<file path="src/rtl/regfile_arb_pkg.sv">
// Shared types for the regfile write-port arbiter: queued write request and x0 constant.
package regfile_arb_pkg;

  localparam logic [4:0] REG_X0 = 5'd0;

  typedef struct packed {
    logic [4:0]  addr;
    logic [31:0] data;
  } wr_req_t;

  function automatic logic [31:0] addr_onehot(input logic [4:0] addr);
    addr_onehot = 32'd1 << addr;
  endfunction

endpackage

</file>
<file path="src/rtl/sync_fifo.sv">
// Small synchronous FIFO of write requests; exposes per-slot valid bits and addresses
// so the owner can build a pending-register mask.
module sync_fifo
  import regfile_arb_pkg::*;
#(
  parameter int DEPTH = 4
) (
  input  logic                  clk,
  input  logic                  rst_n,
  input  logic                  push,
  input  wr_req_t               push_data,
  input  logic                  pop,
  output logic                  full,
  output logic                  empty,
  output wr_req_t               head,
  output logic [DEPTH-1:0]      valid,
  output logic [DEPTH-1:0][4:0] addrs
);

  localparam int PTR_W = $clog2(DEPTH);

  wr_req_t          mem [DEPTH];
  logic [PTR_W-1:0] wr_ptr;
  logic [PTR_W-1:0] rd_ptr;
  logic [PTR_W:0]   count;
  logic [DEPTH-1:0] valid_next;

  assign full  = (count == (PTR_W+1)'(DEPTH));
  assign empty = (count == '0);
  assign head  = mem[rd_ptr];

  for (genvar i = 0; i < DEPTH; i++) begin : g_addrs
    assign addrs[i] = mem[i].addr;
  end

  // A simultaneous push into the slot being popped (full FIFO) must leave it valid.
  always_comb begin
    valid_next = valid;
    if (pop)  valid_next[rd_ptr] = 1'b0;
    if (push) valid_next[wr_ptr] = 1'b1;
  end

  always_ff @(posedge clk or negedge rst_n) begin
    if (!rst_n) begin
      wr_ptr <= '0;
      rd_ptr <= '0;
      count  <= '0;
      valid  <= '0;
    end else begin
      valid <= valid_next;
      if (push) wr_ptr <= wr_ptr + PTR_W'(1);
      if (pop)  rd_ptr <= rd_ptr + PTR_W'(1);
      case ({push, pop})
        2'b10:   count <= count + (PTR_W+1)'(1);
        2'b01:   count <= count - (PTR_W+1)'(1);
        default: count <= count;
      endcase
    end
  end

  always_ff @(posedge clk) begin
    if (push) mem[wr_ptr] <= push_data;
  end

endmodule

</file>
<file path="src/rtl/regfile_wr_arbiter.sv">
// Shares the regfile write port between pipeline WB (always wins) and a queued long-latency unit.
// Define REGFILE_ARB_BYPASS_EN to let a long-latency result use an idle slot directly when the queue is empty.
module regfile_wr_arbiter
  import regfile_arb_pkg::*;
#(
  parameter int DEPTH    = 4,
  parameter int MAX_WAIT = 8
) (
  input  logic        clk_i,
  input  logic        rst_ni,
  input  logic        wb_wren_i,
  input  logic [4:0]  wb_addr_i,
  input  logic [31:0] wb_data_i,
  input  logic        ll_valid_i,
  output logic        ll_ready_o,
  input  logic [4:0]  ll_addr_i,
  input  logic [31:0] ll_data_i,
  output logic        rd_wren_o,
  output logic [4:0]  rd_addr_o,
  output logic [31:0] rd_data_o,
  output logic        stall_o,
  output logic [31:0] pend_mask_o
);

  localparam int WAIT_W = $clog2(MAX_WAIT + 1);

  logic                  fifo_full;
  logic                  fifo_empty;
  logic                  slot_free;
  logic                  pop;
  logic                  push;
  logic                  bypass;
  wr_req_t               head;
  wr_req_t               ll_req;
  logic [DEPTH-1:0]      valid;
  logic [DEPTH-1:0][4:0] addrs;
  logic [WAIT_W-1:0]     wait_cnt;

  assign ll_req    = '{addr: ll_addr_i, data: ll_data_i};
  assign slot_free = !(wb_wren_i && wb_addr_i != REG_X0);
  assign pop       = slot_free && !fifo_empty;

`ifdef REGFILE_ARB_BYPASS_EN
  assign bypass     = slot_free && fifo_empty && ll_valid_i && ll_addr_i != REG_X0;
  assign ll_ready_o = !fifo_full || slot_free;
`else
  assign bypass     = 1'b0;
  assign ll_ready_o = !fifo_full;
`endif

  // x0 results complete the handshake but are dropped here.
  assign push = ll_valid_i && ll_ready_o && ll_addr_i != REG_X0 && !bypass;

  sync_fifo #(.DEPTH(DEPTH)) u_fifo (
    .clk       (clk_i),
    .rst_n     (rst_ni),
    .push      (push),
    .push_data (ll_req),
    .pop       (pop),
    .full      (fifo_full),
    .empty     (fifo_empty),
    .head      (head),
    .valid     (valid),
    .addrs     (addrs)
  );

  // Address 0 doubles as "no write" so rd_wren_o can never target x0.
  always_comb begin
    rd_addr_o = REG_X0;
    rd_data_o = '0;
    if (!slot_free) begin
      rd_addr_o = wb_addr_i;
      rd_data_o = wb_data_i;
    end else if (!fifo_empty) begin
      rd_addr_o = head.addr;
      rd_data_o = head.data;
    end else if (bypass) begin
      rd_addr_o = ll_addr_i;
      rd_data_o = ll_data_i;
    end
  end

  assign rd_wren_o = (rd_addr_o != REG_X0);

  always_comb begin
    pend_mask_o = '0;
    for (int i = 0; i < DEPTH; i++) begin
      if (valid[i]) pend_mask_o = pend_mask_o | addr_onehot(addrs[i]);
    end
  end

  // A non-empty queue that does not pop this cycle was blocked by WB.
  always_ff @(posedge clk_i or negedge rst_ni) begin
    if (!rst_ni) begin
      wait_cnt <= '0;
      stall_o  <= 1'b0;
    end else begin
      if (pop || fifo_empty) begin
        wait_cnt <= '0;
      end else if (wait_cnt != WAIT_W'(MAX_WAIT)) begin
        wait_cnt <= wait_cnt + WAIT_W'(1);
      end
      if (pop) begin
        stall_o <= 1'b0;
      end else if (!fifo_empty && wait_cnt >= WAIT_W'(MAX_WAIT - 1)) begin
        stall_o <= 1'b1;
      end
    end
  end

  a_wb_honours_stall: assert property (
    @(posedge clk_i) disable iff (!rst_ni)
    (stall_o && $past(stall_o)) |-> !(wb_wren_i && wb_addr_i != REG_X0)
  );

endmodule

</file>
<file path="config.mk">
export PLATFORM = asap7
export DESIGN_NAME = regfile_wr_arbiter
export DESIGN_NICKNAME = d
export VERILOG_FILES = /design/src/rtl/regfile_arb_pkg.sv /design/src/rtl/sync_fifo.sv /design/src/rtl/regfile_wr_arbiter.sv
export SDC_FILE = /design/constraint.sdc
export NUM_CORES = 1
export LEC_CHECK = 0
export BUFFER_PORTS_ARGS = -buffer_cell BUFx2_ASAP7_75t_R
export CAP_MARGIN = 20
export CORE_MARGIN = 1.5
export CORE_UTILIZATION = 58
export CORNER = TC
export CTS_CLUSTER_SIZE = 24
export DETAILED_ROUTE_END_ITERATION = 16
export GPL_TIMING_DRIVEN = 1
export PLACE_DENSITY = 0.79
export SYNTH_ARGS = -nofsm -noshare
export SYNTH_HDL_FRONTEND = slang
export SYNTH_HIERARCHICAL = 1
export SYNTH_MINIMUM_KEEP_SIZE = 0
export SYNTH_SLANG_ARGS = --single-unit
</file>
<file path="constraint.sdc">
# times in ps, capacitances in fF
create_clock -name clk_i -period 410 [get_ports clk_i]
set_clock_uncertainty 20 [all_clocks]
set_input_delay 102.5 -clock clk_i [delete_from_list [all_inputs] [get_ports clk_i]]
set_output_delay 102.5 -clock clk_i [all_outputs]
set_load 1 [all_outputs]
</file>
# Word level (Yosys, flattened, before mapping)
# Memories as Yosys holds them, arrays and structs flattened.
# Index checks and enable logic that the tools add are counted.
dict set report classes {
  reduce_logical 18
  n_eq_ne 4
  bitwise_logic 6
  n_mux 21
  shifts 4
  n_addsub 5
  order_cmp 5
}
# cell n
set ops {}
lappend ops {{32-bit 2-to-1 mux} 6}
lappend ops {{1-bit by 5-bit << shifter with 32-bit output, first input constant} 4}
lappend ops {{32-bit OR} 3}
lappend ops {{4-bit 2-to-1 mux} 4}
lappend ops {{5-bit nonzero test} 3}
lappend ops {{5-bit 2-to-1 mux} 2}
lappend ops {{1-bit logical AND} 7}
lappend ops {{2-bit by 3-bit < comparator with 1-bit output, second input constant} 2}
lappend ops {{1-bit 2-to-1 mux} 6}
lappend ops {{3-bit one-hot mux with 2 select lines} 1}
lappend ops {{2-bit nonzero test} 3}
lappend ops {{2-bit by 1-bit adder with 2-bit output, second input constant} 2}
lappend ops {{4-bit by 1-bit adder with 4-bit output, second input constant} 1}
lappend ops {{4-bit bitwise AND} 1}
lappend ops {{1-bit demux with 2-bit select} 2}
lappend ops {{2-bit by 1-bit >= comparator with 1-bit output, second input constant} 2}
lappend ops {{4-bit by 3-bit >= comparator with 1-bit output, second input constant} 1}
lappend ops {{4-bit != test, second input constant} 1}
lappend ops {{4-bit inverter} 1}
lappend ops {{4-bit OR} 1}
lappend ops {{3-bit by 1-bit adder with 3-bit output, second input constant} 1}
lappend ops {{3-bit == test, second input constant} 1}
lappend ops {{1-bit zero test} 3}
lappend ops {{3-bit zero test} 1}
lappend ops {{other kinds (4)} 4}
dict set report word_totals {
  wordCells 70
  ram_bits 148
  reg_bits 16
  n_memories 1
}
# name words width read_ports rd_ports_with_merged_regs wr line_no
set mem_list {}
lappend mem_list {u_fifo.mem 4 37 5 0 1 sync_fifo.sv:22} ;# wr_req_t mem [DEPTH];

# Logic depth before layout (Yosys ltp)
# Gate-level depths: netlist of the first run.
dict set report logic_depth {
  depth_word 9
  depth_mapped 10
}

# Cells and area by module
# Netlist of the first run, hierarchy kept.
# module instances area_each_um2 cells_per_inst
set modules_own_cells {}
lappend modules_own_cells {sync_fifo 1 106.492 845}
lappend modules_own_cells {regfile_wr_arbiter 1 28.198 282}

# Worst setup path after synthesis of the first run
# No wires, ideal clock.
dict set report synth_path {
  path_type {register -> output}
  from {reg u_fifo.rd_ptr[0]}
  to {out rd_wren_o}
  arrival_ps 273.8
  path_slack_ps 13.7
  path_stages_with_launch 9
  required_ps 287.5
  path_buffers 2
  cell_sequence {DFFASRHQNx1 > BUFx3 > BUFx2 > NAND2x1 > OA211x2 > AO21x1 > OR3x1 > AO32x1 > OR3x2}
}
# item line_no
set synth_rtl {}
lappend synth_rtl {{start, declared} sync_fifo.sv:24} ;# logic [PTR_W-1:0] rd_ptr;
lappend synth_rtl {{start signal, assigned} sync_fifo.sv:52} ;# if (pop) rd_ptr <= rd_ptr + PTR_W'(1);
lappend synth_rtl {{end, declared} regfile_wr_arbiter.sv:18} ;# output logic rd_wren_o,

==> summary.txt, run 1 <==
Run status
  • Run status: finished, violations left
  • Violated checks: setup timing

Cells and area
  • Final design instance area without fill: 160 µm²
  • Final cell count without fillers: 1419
  • Area Overhead vs Synth: 18.9%
  • Fill cell total of the finished layout: 1136
  • Nets: 1375
  • Share of cells above drive strength 1: 35.3%
  • Diodes inserted: 0

Timing
  • Worst setup slack after layout: -83.1 ps
  • Number of hold violations in the final report: 0
  • Final worst path period need: 493 ps
  • Highest achievable clock rate: 2030 MHz
  • Max-slew headroom at the worst pin: 66.9%
  • Tightest Pin Transition: 106 ps
  • Count of final setup violators: 69
  • Setup repair after global routing missed its margin: true
  • Fin crit share: 120%
  • Fin. max-slew vios: 0

Die
  • Core area: 225 µm²
  • Height of the chip: 18.2 µm
  • Starting Density: 59.8%
  • Horiz. Die Dim: 18.2 µm
  • Number of standard-cell rows in the floorplan: 55
  • Die footprint: 333 µm²
  • Top Ports: 150

Synthesis
  • Most instantiated flip-flop cell in the synthesis netlist: DFFHQNx1_ASAP7_75t_R
  • Async set or reset register ratio after synthesis: 9.76%
  • Average cell area after synthesis: 0.120 µm²
  • Share of synthesized area occupied by flip-flops and latches: 36.5%
  • Flip-flop and latch count after synthesis: 164
  • Synth warnings: 33
  • Post-Syn Instances: 1127
  • Summed instance area of the synthesized netlist: 135 µm²
  • Number of library cell types mapped by synthesis: 36

Route
  • Pre-antenna DRT Iters: 4
  • Total M4 wirelength after detailed routing: 392 µm
  • Detailed-route DRC error count: 0
  • Number of nets with antenna violations after detailed routing: 0
  • Average wire length per cell after detail routing: 2.15 µm
  • Detailed Route Iter0 Violations: 248
  • M3 Wirelength: 1.42 mm
  • Detailed-route vias per instance: 7.49
  • M2 routed wirelength after detailed routing: 1.12 mm
  • Via count: 10600
  • Total wirelength of the detailed-routed design: 3.05 mm

Hold path
  • Min-Delay Path Class: in2async

CTS
  • CTS Root Buffer Type: BUFx4_ASAP7_75t_R
  • CTS tree: done
  • H-tree level count: 4
  • Clock transition at the registers of the reported paths: 17 ps
  • Clock tree buffer depth: 2
  • Number of buffers created by CTS: 17
  • Sink Count: 164
  • Clock insertion delay at the later pin of the skew report: 86 ps

GRT
  • Number of global-route vias before repair: 9581
  • Maximum number of pins on one net before global-route repair: 49
  • Global route total overflow: 0
  • Aggregate global-route resource usage: 10.6%
  • Global-route wire length before repair: 4.63 mm

Worst setup path
  • Worst Setup End Kind: primary output
  • Highest fanout seen on the critical path: 8
  • Internal reg-to-reg setup slack: 53 ps
  • Critical Path RT: 288 ps
  • Critical Path AT: 371 ps
  • Type of the worst setup path: reg2out
  • Startpoint kind of the worst setup timing path: flip-flop

Place
  • Final GP Congestion: 0.629
  • Placed Cells: 1344
  • Post-detailed-placement cell area: 144 µm²
  • Number of buffer cells added on primary ports: 149
  • Post-DP HPWL: 1.98 mm

Run
  • Number of max-cap violations: 0

Power and ir drop
  • Worst IR drop on VDD: 0.00766 V
  • Power density of the placed cells: 21300 nW/µm²
  • Leakage dissipation: 143 nW
## what timing repair did
action / in CTS / in global routing
endpoints found under the hold margin: 0 / 8
gates resized for setup: 117 / 45
gates cloned: 3 / 0
hold buffers: 0 / 1
setup endpoints to repair: 70 / 70
pin swaps: 25 / 21
setup buffers: 27 / 15
## layout make-up
cell class | count | area (µm²) | area share (%)
clock buffers | 22 | 5.23 | 3.27
clock inverters | 9 | 1.74 | 1.08
inverters | 118 | 5.85 | 3.65
multi-input cells | 746 | 72.5 | 45.3
flip-flops and latches | 164 | 49.2 | 30.7
well taps | 110 | 3.21 | 2.00
tie cells | 16 | 0.700 | 0.437
repair buffers | 234 | 21.7 | 13.5
## layout by cell type, fill, tap and decap left out, types with 11 or more instances in the layout
master                   count
AO21x1_ASAP7_75t_R         259
DFFHQNx1_ASAP7_75t_R       148
NOR2x1_ASAP7_75t_R         142
BUFx2_ASAP7_75t_R          113
INVx1_ASAP7_75t_R           85
BUFx3_ASAP7_75t_R           84
AND3x1_ASAP7_75t_R          54
AND2x2_ASAP7_75t_R          54
NAND2x1_ASAP7_75t_R         41
OA211x2_ASAP7_75t_R         38
BUFx6f_ASAP7_75t_R          30
AO32x1_ASAP7_75t_R          27
INVx2_ASAP7_75t_R           23
BUFx10_ASAP7_75t_R          19
AO221x1_ASAP7_75t_R         18
DFFASRHQNx1_ASAP7_75t_R     16
TIEHIx1_ASAP7_75t_R         16
AND3x2_ASAP7_75t_R          14
OR3x1_ASAP7_75t_R           14
AND3x4_ASAP7_75t_R          12
AND4x1_ASAP7_75t_R          12
AND2x4_ASAP7_75t_R          11
## state kept, by name (all words and copies together), names as in the netlist
register and count:
u_fifo/mem 148, u_fifo/count 3, u_fifo/wr_ptr 2, wait_cnt 4, u_fifo/rd_ptr 2, u_fifo/valid 4, stall_o 1
## report_power, final
part,internal [W],total (W),switching (W)
combinational,0.000990,0.00186,0.000871
sequential,0.000899,0.00106,0.000165
clock,0.000289,0.000493,0.000204
total,0.00218,0.00342,0.00124
## synth_stat cells (5+ instances only)
library cell,n,share of area [%]
AND2x2_ASAP7_75t_R,64,4.2
AND3x1_ASAP7_75t_R,77,5.0
AND4x1_ASAP7_75t_R,14,1.1
AO21x1_ASAP7_75t_R,259,17
AO221x1_ASAP7_75t_R,18,1.9
AO32x1_ASAP7_75t_R,27,2.3
BUFx12f_ASAP7_75t_R,9,1.8
BUFx2_ASAP7_75t_R,48,2.6
BUFx3_ASAP7_75t_R,30,1.9
BUFx6f_ASAP7_75t_R,5,0.54
DFFASRHQNx1_ASAP7_75t_R,16,4.5
DFFHQNx1_ASAP7_75t_R,148,32
INVx1_ASAP7_75t_R,114,3.7
NAND2x1_ASAP7_75t_R,41,2.7
NOR2x1_ASAP7_75t_R,148,9.6
OA211x2_ASAP7_75t_R,38,3.3
OAI21x1_ASAP7_75t_R,6,0.52
OR2x2_ASAP7_75t_R,6,0.39
OR3x1_ASAP7_75t_R,14,0.91
OR4x1_ASAP7_75t_R,5,0.38
XNOR2x2_ASAP7_75t_R,6,0.71
## critical path: stages (launching register included)
cell and delay, ps:
DFFASRHQNx1_ASAP7_75t_R 75, BUFx6f_ASAP7_75t_R 33, BUFx12f_ASAP7_75t_R 20, AO21x1_ASAP7_75t_R 21, AO21x1_ASAP7_75t_R 24, OR3x1_ASAP7_75t_R 28, AO32x1_ASAP7_75t_R 29, OR3x2_ASAP7_75t_R 34
BUFx3_ASAP7_75t_R 19
## metal layers
metal	track usage [%]	part of all wire, %
M2	24.8	37
M3	20.8	46
M4	3.35	13
M5	3.06	4.1
M6	0	0
M7	0	0
## final timing paths
| path | startpoint | end | cells past startpoint |
|---|---|---|---|
| max | u_fifo/rd_ptr[0] | rd_wren_o | 8 |
| min | rst_ni | stall_o | 2 |
| max reg2reg | u_fifo/count[1] | u_fifo/count[2] | 8 |
| min reg2reg | stall_o | stall_o | 1 |
| max in group asynchronous | rst_ni | u_fifo/valid[2] | 2 |
| min in group clk_i | ll_data_i[16] | u_fifo/mem[2][16] | 2 |
## metrics by stage
stage               setup WS (ps)  utilization, %  TNS [ps]  hold slack, ps  power [W]
floorplan                    13.7               -         0            35.0    0.00249
global placement             5.20            64.0         0            37.5    0.00267
global route                -93.4            71.1     -3480            12.8    0.00352
CTS                         -80.4            69.7     -2702           0.110    0.00333
finish                      -83.1            71.1     -2854            14.5    0.00342
detailed placement           3.28            64.0         0            37.6    0.00268
## kinds of logic after synthesis
kind of cell	after synthesis	share of synthesized area [%]
simple gates	375	24.9
compound gates	363	26.3
buf+inv	215	11.2
flops	164	36.5
xor+xnor	8	0.953
other cells	2	0.0649
No activity file was read; power rests on OpenSTA's default activity.
==> inputs of run 2 (changes only) <==
--- a/config.mk
+++ b/config.mk
@@ -8,12 +8,13 @@
 export BUFFER_PORTS_ARGS = -buffer_cell BUFx2_ASAP7_75t_R
 export CAP_MARGIN = 20
 export CORE_MARGIN = 1.5
-export CORE_UTILIZATION = 58
+export CORE_UTILIZATION = 60
 export CORNER = TC
+export CTS_BUF_LIST = BUFx8_ASAP7_75t_R
 export CTS_CLUSTER_SIZE = 24
 export DETAILED_ROUTE_END_ITERATION = 16
 export GPL_TIMING_DRIVEN = 1
-export PLACE_DENSITY = 0.79
+export PLACE_DENSITY = 0.81
 export SYNTH_ARGS = -nofsm -noshare
 export SYNTH_HDL_FRONTEND = slang
 export SYNTH_HIERARCHICAL = 1
==> summary.txt, run 2 (same netlist as run 1, synthesis figures left out) <==
Route
  • M2 routed wirelength after detailed routing: 1.11 mm (-0.18%)
  • Via count: 10700 (+0.79%)
  • Detailed-route DRC error count: 0 (unchanged)
  • Detailed Route Iter0 Violations: 249 (+0.40%)
  • Total M4 wirelength after detailed routing: 384 µm (-2.0%)
  • Average wire length per cell after detail routing: 2.21 µm (+2.6%)
  • Pre-antenna DRT Iters: 4 (unchanged)
  • Number of nets with antenna violations after detailed routing: 0 (unchanged)
  • Detailed-route vias per instance: 7.55 (+0.79%)
  • Total wirelength of the detailed-routed design: 3.13 mm (+2.6%)
  • M3 Wirelength: 1.52 mm (+7.6%)

GRT
  • Global route total overflow: 0 (unchanged)
  • Number of global-route vias before repair: 9454 (-1.3%)
  • Global-route wire length before repair: 4.58 mm (-1.1%)
  • Maximum number of pins on one net before global-route repair: 74 (+51%)
  • Aggregate global-route resource usage: 10.7% (+0.12 points)

Power and ir drop
  • Leakage dissipation: 137 nW (-4.5%)
  • Power density of the placed cells: 20800 nW/µm² (-2.4%)
  • Overall power: 0.00327 W (-4.3%)
  • Worst IR drop on VDD: 0.00687 V (-10%)

CTS
  • Sink Count: 164 (unchanged)
  • Cts hold-fix bufs: 0 (unchanged)
  • CTS Root Buffer Type: BUFx8_ASAP7_75t_R
  • Number of buffers created by CTS: 17 (unchanged)
  • Clock tree buffer depth: 2 (unchanged)
  • Clock transition at the registers of the reported paths: 18 ps (about the same)
  • CTS tree: done
  • H-tree level count: 4 (unchanged)
  • Clock insertion delay at the later pin of the skew report: 65 ps (-21 ps)

Timing
  • Number of hold violations in the final report: 0 (unchanged)
  • Setup TNS after final layout: -1812 ps (+1043 ps)
  • Setup repair after global routing missed its margin: true
  • Final worst path period need: 476 ps (-17.0 ps)
  • Highest achievable clock rate: 2100 MHz (+3.6%)
  • Worst setup slack after layout: -66.2 ps (+17.0 ps)
  • Smallest hold slack: 22.9 ps (+8.43 ps)
  • Fin. max-slew vios: 0 (unchanged)
  • Fin crit share: 116% (-4.1 points)
  • Tightest Pin Transition: 85.2 ps (-20.6 ps)
  • Count of final setup violators: 38 (-45%)
  • Max-slew headroom at the worst pin: 73.4% (+6.5 points)

Place
  • Number of buffer cells added on primary ports: 149 (unchanged)
  • Final GP Congestion: 0.620 (-1.4%)
  • Post-DP HPWL: 2.00 mm (+1.1%)

Cells and area
  • Fraction of the core area covered by cells at the end of the flow: 70.7% (-0.40 points)
  • Nets: 1374 (-0.073%)
  • Number of flip-flops under the largest register name: 148 (unchanged)
  • Area Overhead vs Synth: 16.6%
  • Share of cells above drive strength 1: 34.8% (-0.53 points)
  • Largest registers: u_fifo/mem (148), u_fifo/valid (4), wait_cnt (4)
  • Most frequent standard cell in the layout excluding fill and tap cells: AO21x1_ASAP7_75t_R
  • Commonest non-fill, non-tap cells in the layout: AO21x1_ASAP7_75t_R, DFFHQNx1_ASAP7_75t_R, NOR2x1_ASAP7_75t_R, BUFx2_ASAP7_75t_R, INVx1_ASAP7_75t_R
  • Biggest register: u_fifo/mem
  • Diodes inserted: 0 (unchanged)

Worst setup path
  • Startpoint kind of the worst setup timing path: flip-flop
  • Crit path largest cell delay: 74 ps (about the same)
  • Slowest stage cell on the critical path: DFFASRHQNx1_ASAP7_75t_R
  • Critical Path AT: 354 ps (-17 ps)
  • Type of the worst setup path: reg2out
  • Ordered cell list for the critical path: BUFx6f > NAND2x1 > OA211x2 > AO21x1 > OR3x1 > AO32x1 > OR3x2 > BUFx3
  • Critical Path RT: 288 ps (about the same)
  • Worst Setup End Kind: primary output
  • Highest fanout seen on the critical path: 8 (unchanged)

Hold path
  • Min-Delay Path Class: in2async

Run status
  • Violated checks: setup timing
  • Run status: finished, violations left

Die
  • Horiz. Die Dim: 18.0 µm (-1.4%)
  • Number of standard-cell rows in the floorplan: 55 (unchanged)
  • Die footprint: 323 µm² (-2.8%)
  • Core area: 222 µm² (-1.4%)
  • Top Ports: 150 (unchanged)
  • Starting Density: 60.6% (+0.86 points)
  • Height of the chip: 18.0 µm (-1.4%)

Run
  • Number of max-cap violations: 0 (unchanged)
## run 2: cell types whose count changed in the layout (fill, tap and decap cells not counted), moves of 6 or more
cell	change
BUFx6f_ASAP7_75t_R	-9
BUFx10_ASAP7_75t_R	-18
AND2x2_ASAP7_75t_R	+8
BUFx8_ASAP7_75t_R	+19
AND2x4_ASAP7_75t_R	-8
BUFx3_ASAP7_75t_R	-16
BUFx2_ASAP7_75t_R	+19
INVx1_ASAP7_75t_R	+6
## run 2: per-layer routing
layer / part of all wire, % / track usage (%) / up-vias
M6: 0 / 0 / 0
M2: 36 / 24.3 / 5602
M5: 3.4 / 2.99 / 0
M4: 12 / 2.93 / 136
M1: - / - / 4138
M7: 0 / 0 / -
M3: 49 / 22.1 / 841
## run 2: final cells by class
type	count	area, µm²
multi-input cells	746	71.6
fillers	1137	65.1
flip-flops and latches	164	49.2
repair buffers	233	21.5
inverters	118	5.69
well taps	110	3.21
clock buffers	18	3.15
clock inverters	14	1.85
tie cells	16	0.700
## run 2: critical path, delay by kind of cell (launching register included)
kind                   cells  cell delay (ps)
and+or+nand+nor            3               73
buffers and inverters      2               50
AOI/OAI and AO/OA          3               91
DFF                        1               74
## run 2: what timing repair did
item / 4_1_cts / 5_1_grt
gates resized for setup: 33 / 79
gates cloned: 2 / 8
pin swaps: 1 / 12
setup buffers: 14 / 21
endpoints found under the setup margin: 68 / 68
## run 2: path summary, 6_finish.rpt
kind	slack [ps]	cells past startpoint	start	end
setup / recovery	-66	8	u_fifo/rd_ptr[0]	rd_wren_o
hold / removal	23	1	rst_ni	u_fifo/count[0]
setup reg to reg	58	8	u_fifo/count[1]	u_fifo/count[2]
hold reg to reg	39	1	stall_o	stall_o
max in group asynchronous	324	1	rst_ni	u_fifo/rd_ptr[1]
min in group clk_i	39	1	stall_o	stall_o
## run 2: where the power goes
group | switching (W) | internal, W | total, W
registers | 0.000166 | 0.000898 | 0.00106
logic | 0.000871 | 0.000980 | 0.00185
clock network | 0.000189 | 0.000166 | 0.000355
total | 0.00123 | 0.00204 | 0.00327
## run 2: through the flow
stage	worst slack, ps	cells	cell area [µm²]
after floorplan	13.7	1141	135
after global placement	6.29	1343	144
after detailed placement	4.47	1343	144
after CTS	-65.1	1391	151
after global routing	-77.3	1419	157
final	-66.2	1419	157
==> inputs of run 3 (changes only) <==
--- a/config.mk
+++ b/config.mk
@@ -20,3 +20,4 @@
 export SYNTH_HIERARCHICAL = 1
 export SYNTH_MINIMUM_KEEP_SIZE = 0
 export SYNTH_SLANG_ARGS = --single-unit
+export TNS_END_PERCENT = 1
==> summary.txt, run 3 (same netlist as run 1, synthesis figures left out) <==
Worst setup path
  • Crit path largest cell delay: 74 ps (about the same)
  • Ordered cell list for the critical path: BUFx6f > BUFx24 > NAND2x1 > OA211x2 > AO21x1 > AND3x1 > AO21x1 > BUFx2
  • Worst Setup End Kind: primary output
  • Startpoint kind of the worst setup timing path: flip-flop
  • Cell seen most often among critical-path stages: AO21x1_ASAP7_75t_R
  • Critical Path RT: 288 ps (about the same)
  • Largest delay contributor family on the critical path: buffers and inverters
  • Critical Path AT: 354 ps (about the same)
  • Slowest stage cell on the critical path: DFFASRHQNx1_ASAP7_75t_R
  • Type of the worst setup path: reg2out
  • Count of buffer and inverter cells on the critical path: 3 (+1)
  • Highest fanout seen on the critical path: 73 (+65)

CTS
  • CTS tree: done
  • Sink Count: 164 (unchanged)
  • Clock insertion delay at the later pin of the skew report: 66 ps (about the same)
  • H-tree level count: 4 (unchanged)
  • Clock tree buffer depth: 2 (unchanged)
  • CTS Root Buffer Type: BUFx8_ASAP7_75t_R
  • Number of buffers created by CTS: 17 (unchanged)
  • Clock transition at the registers of the reported paths: 18 ps (about the same)

Place
  • Number of buffer cells added on primary ports: 149 (unchanged)
  • Final GP Congestion: 0.620 (unchanged)
  • Post-DP HPWL: 2.00 mm (unchanged)

Route
  • Total wirelength of the detailed-routed design: 2.92 mm (-6.6%)
  • Average wire length per cell after detail routing: 2.12 µm (-3.9%)
  • Number of nets with antenna violations after detailed routing: 0 (unchanged)
  • Pre-antenna DRT Iters: 4 (unchanged)
  • Detailed-route vias per instance: 7.45 (-1.3%)
  • Detailed-route DRC error count: 0 (unchanged)
  • Detailed Route Iter0 Violations: 321 (+29%)
  • Via count: 10300 (-4.1%)

Cells and area
  • Number of flip-flops under the largest register name: 148 (unchanged)
  • Fraction of the core area covered by cells at the end of the flow: 68.0% (-2.7 points)
  • Area Overhead vs Synth: 12.1%
  • Biggest register: u_fifo/mem
  • Largest registers: u_fifo/mem (148), u_fifo/valid (4), wait_cnt (4)
  • Nets: 1334 (-2.9%)
  • Share of cells above drive strength 1: 32.2% (-2.6 points)
  • Most frequent standard cell in the layout excluding fill and tap cells: AO21x1_ASAP7_75t_R
  • Commonest non-fill, non-tap cells in the layout: AO21x1_ASAP7_75t_R, DFFHQNx1_ASAP7_75t_R, NOR2x1_ASAP7_75t_R, BUFx2_ASAP7_75t_R, INVx1_ASAP7_75t_R
  • Diodes inserted: 0 (unchanged)

Run
  • Number of max-cap violations: 0 (unchanged)

GRT
  • Aggregate global-route resource usage: 10.7% (-0.072 points)
  • Number of global-route vias before repair: 9391 (-0.67%)
  • Global route total overflow: 0 (unchanged)
  • Maximum number of pins on one net before global-route repair: 74 (unchanged)
  • Global-route wire length before repair: 4.55 mm (-0.66%)

Timing
  • Setup TNS after final layout: -2030 ps (-219 ps)
  • Final worst path period need: 476 ps (+0.0178 ps)
  • Fin. max-slew vios: 0 (unchanged)
  • Count of final setup violators: 38 (unchanged)
  • Number of hold violations in the final report: 0 (unchanged)
  • Setup repair after global routing missed its margin: true
  • Tightest Pin Transition: 106 ps (+20.4 ps)
  • Highest achievable clock rate: 2100 MHz (about the same)
  • Max-slew headroom at the worst pin: 67.0% (-6.4 points)
  • Fin crit share: 116% (about the same)
  • Worst setup slack after layout: -66.2 ps (-0.0178 ps)

Die
  • Starting Density: 60.6% (unchanged)
  • Die footprint: 323 µm² (unchanged)
  • Top Ports: 150 (unchanged)
  • Core area: 222 µm² (unchanged)
  • Height of the chip: 18.0 µm (unchanged)
  • Number of standard-cell rows in the floorplan: 55 (unchanged)
  • Horiz. Die Dim: 18.0 µm (unchanged)

Power and ir drop
  • Worst IR drop on VDD: 0.00696 V (+1.3%)
  • Power density of the placed cells: 20400 nW/µm² (-1.9%)
  • Leakage dissipation: 128 nW (-6.1%)

Run status
  • Run status: finished, violations left
  • Violated checks: setup timing

Hold path
  • Min-Delay Path Class: in2async
==> run 3: cell count changes in the layout (fill, tap and decap cells not counted), sizes merged <==
cell,before,now
BUF,251,211
==> run 3: cell type report <==
cell class              instances  area [µm²]
clock inverters                14        1.85
clock buffers                  18        3.15
repair buffers                193        16.4
fillers                      1198        71.1
multi-input cells             746        70.9
flip-flops and latches        164        49.2
tie cells                      16       0.700
inverters                     118        5.60
well taps                     110        3.21
==> run 3: where the power goes <==
group	internal [W]	switching, W	leakage (nW)
clock	0.000166	0.000188	5.79
sequential	0.000899	0.000167	36.7
combinational	0.000859	0.000809	86.0
==> run 3: what timing repair did <==
| action | 4_1_cts | 5_1_grt |
|---|---|---|
| endpoints found under the setup margin | 68 | 69 |
| setup buffers | 2 | 0 |
| gates cloned | 2 | 0 |
| pin swaps | 0 | 14 |
| hold buffers | 0 | 0 |
| resized for setup | 31 | 42 |
==> run 3: final timing paths <==
path                                   from                end  slack [ps]  depth (start not counted)
max reg2reg                 u_fifo/count[1]    u_fifo/count[2]          41                          8
max                        u_fifo/rd_ptr[0]       rd_data_o[9]         -66                          8
min                                  rst_ni        wait_cnt[0]          20                          1
min in group clk_i            ll_data_i[14]  u_fifo/mem[3][14]          39                          2
min reg2reg                         stall_o            stall_o          39                          1
max in group asynchronous            rst_ni   u_fifo/rd_ptr[1]         322                          1
==> run 3: metrics by stage <==
step | setup WS [ps] | cells | area, µm² | hold slack, ps | total power [W]
after floorplan | 13.7 | 1141 | 135 | 35.0 | 0.00249
after global placement | 6.29 | 1343 | 144 | 37.2 | 0.00267
after detailed placement | 4.47 | 1343 | 144 | 37.6 | 0.00269
after CTS | -65.1 | 1379 | 150 | 19.9 | 0.00306
after global routing | -77.4 | 1379 | 151 | 17.7 | 0.00319
final | -66.2 | 1379 | 151 | 20.2 | 0.00309
==> run 3: layer usage <==
layer / routed length [µm] / track usage [%] / share of wire, % / up-vias
M3: 1400 / 21.9 / 48 / 746
M2: 1060 / 24.1 / 36 / 5343
M5: 111 / 2.88 / 3.8 / 3
M6: 1 / 0 / 0.034 / 0
M1: - / - / - / 4058
M7: 0 / 0 / 0 / -
M4: 355 / 3.04 / 12 / 127
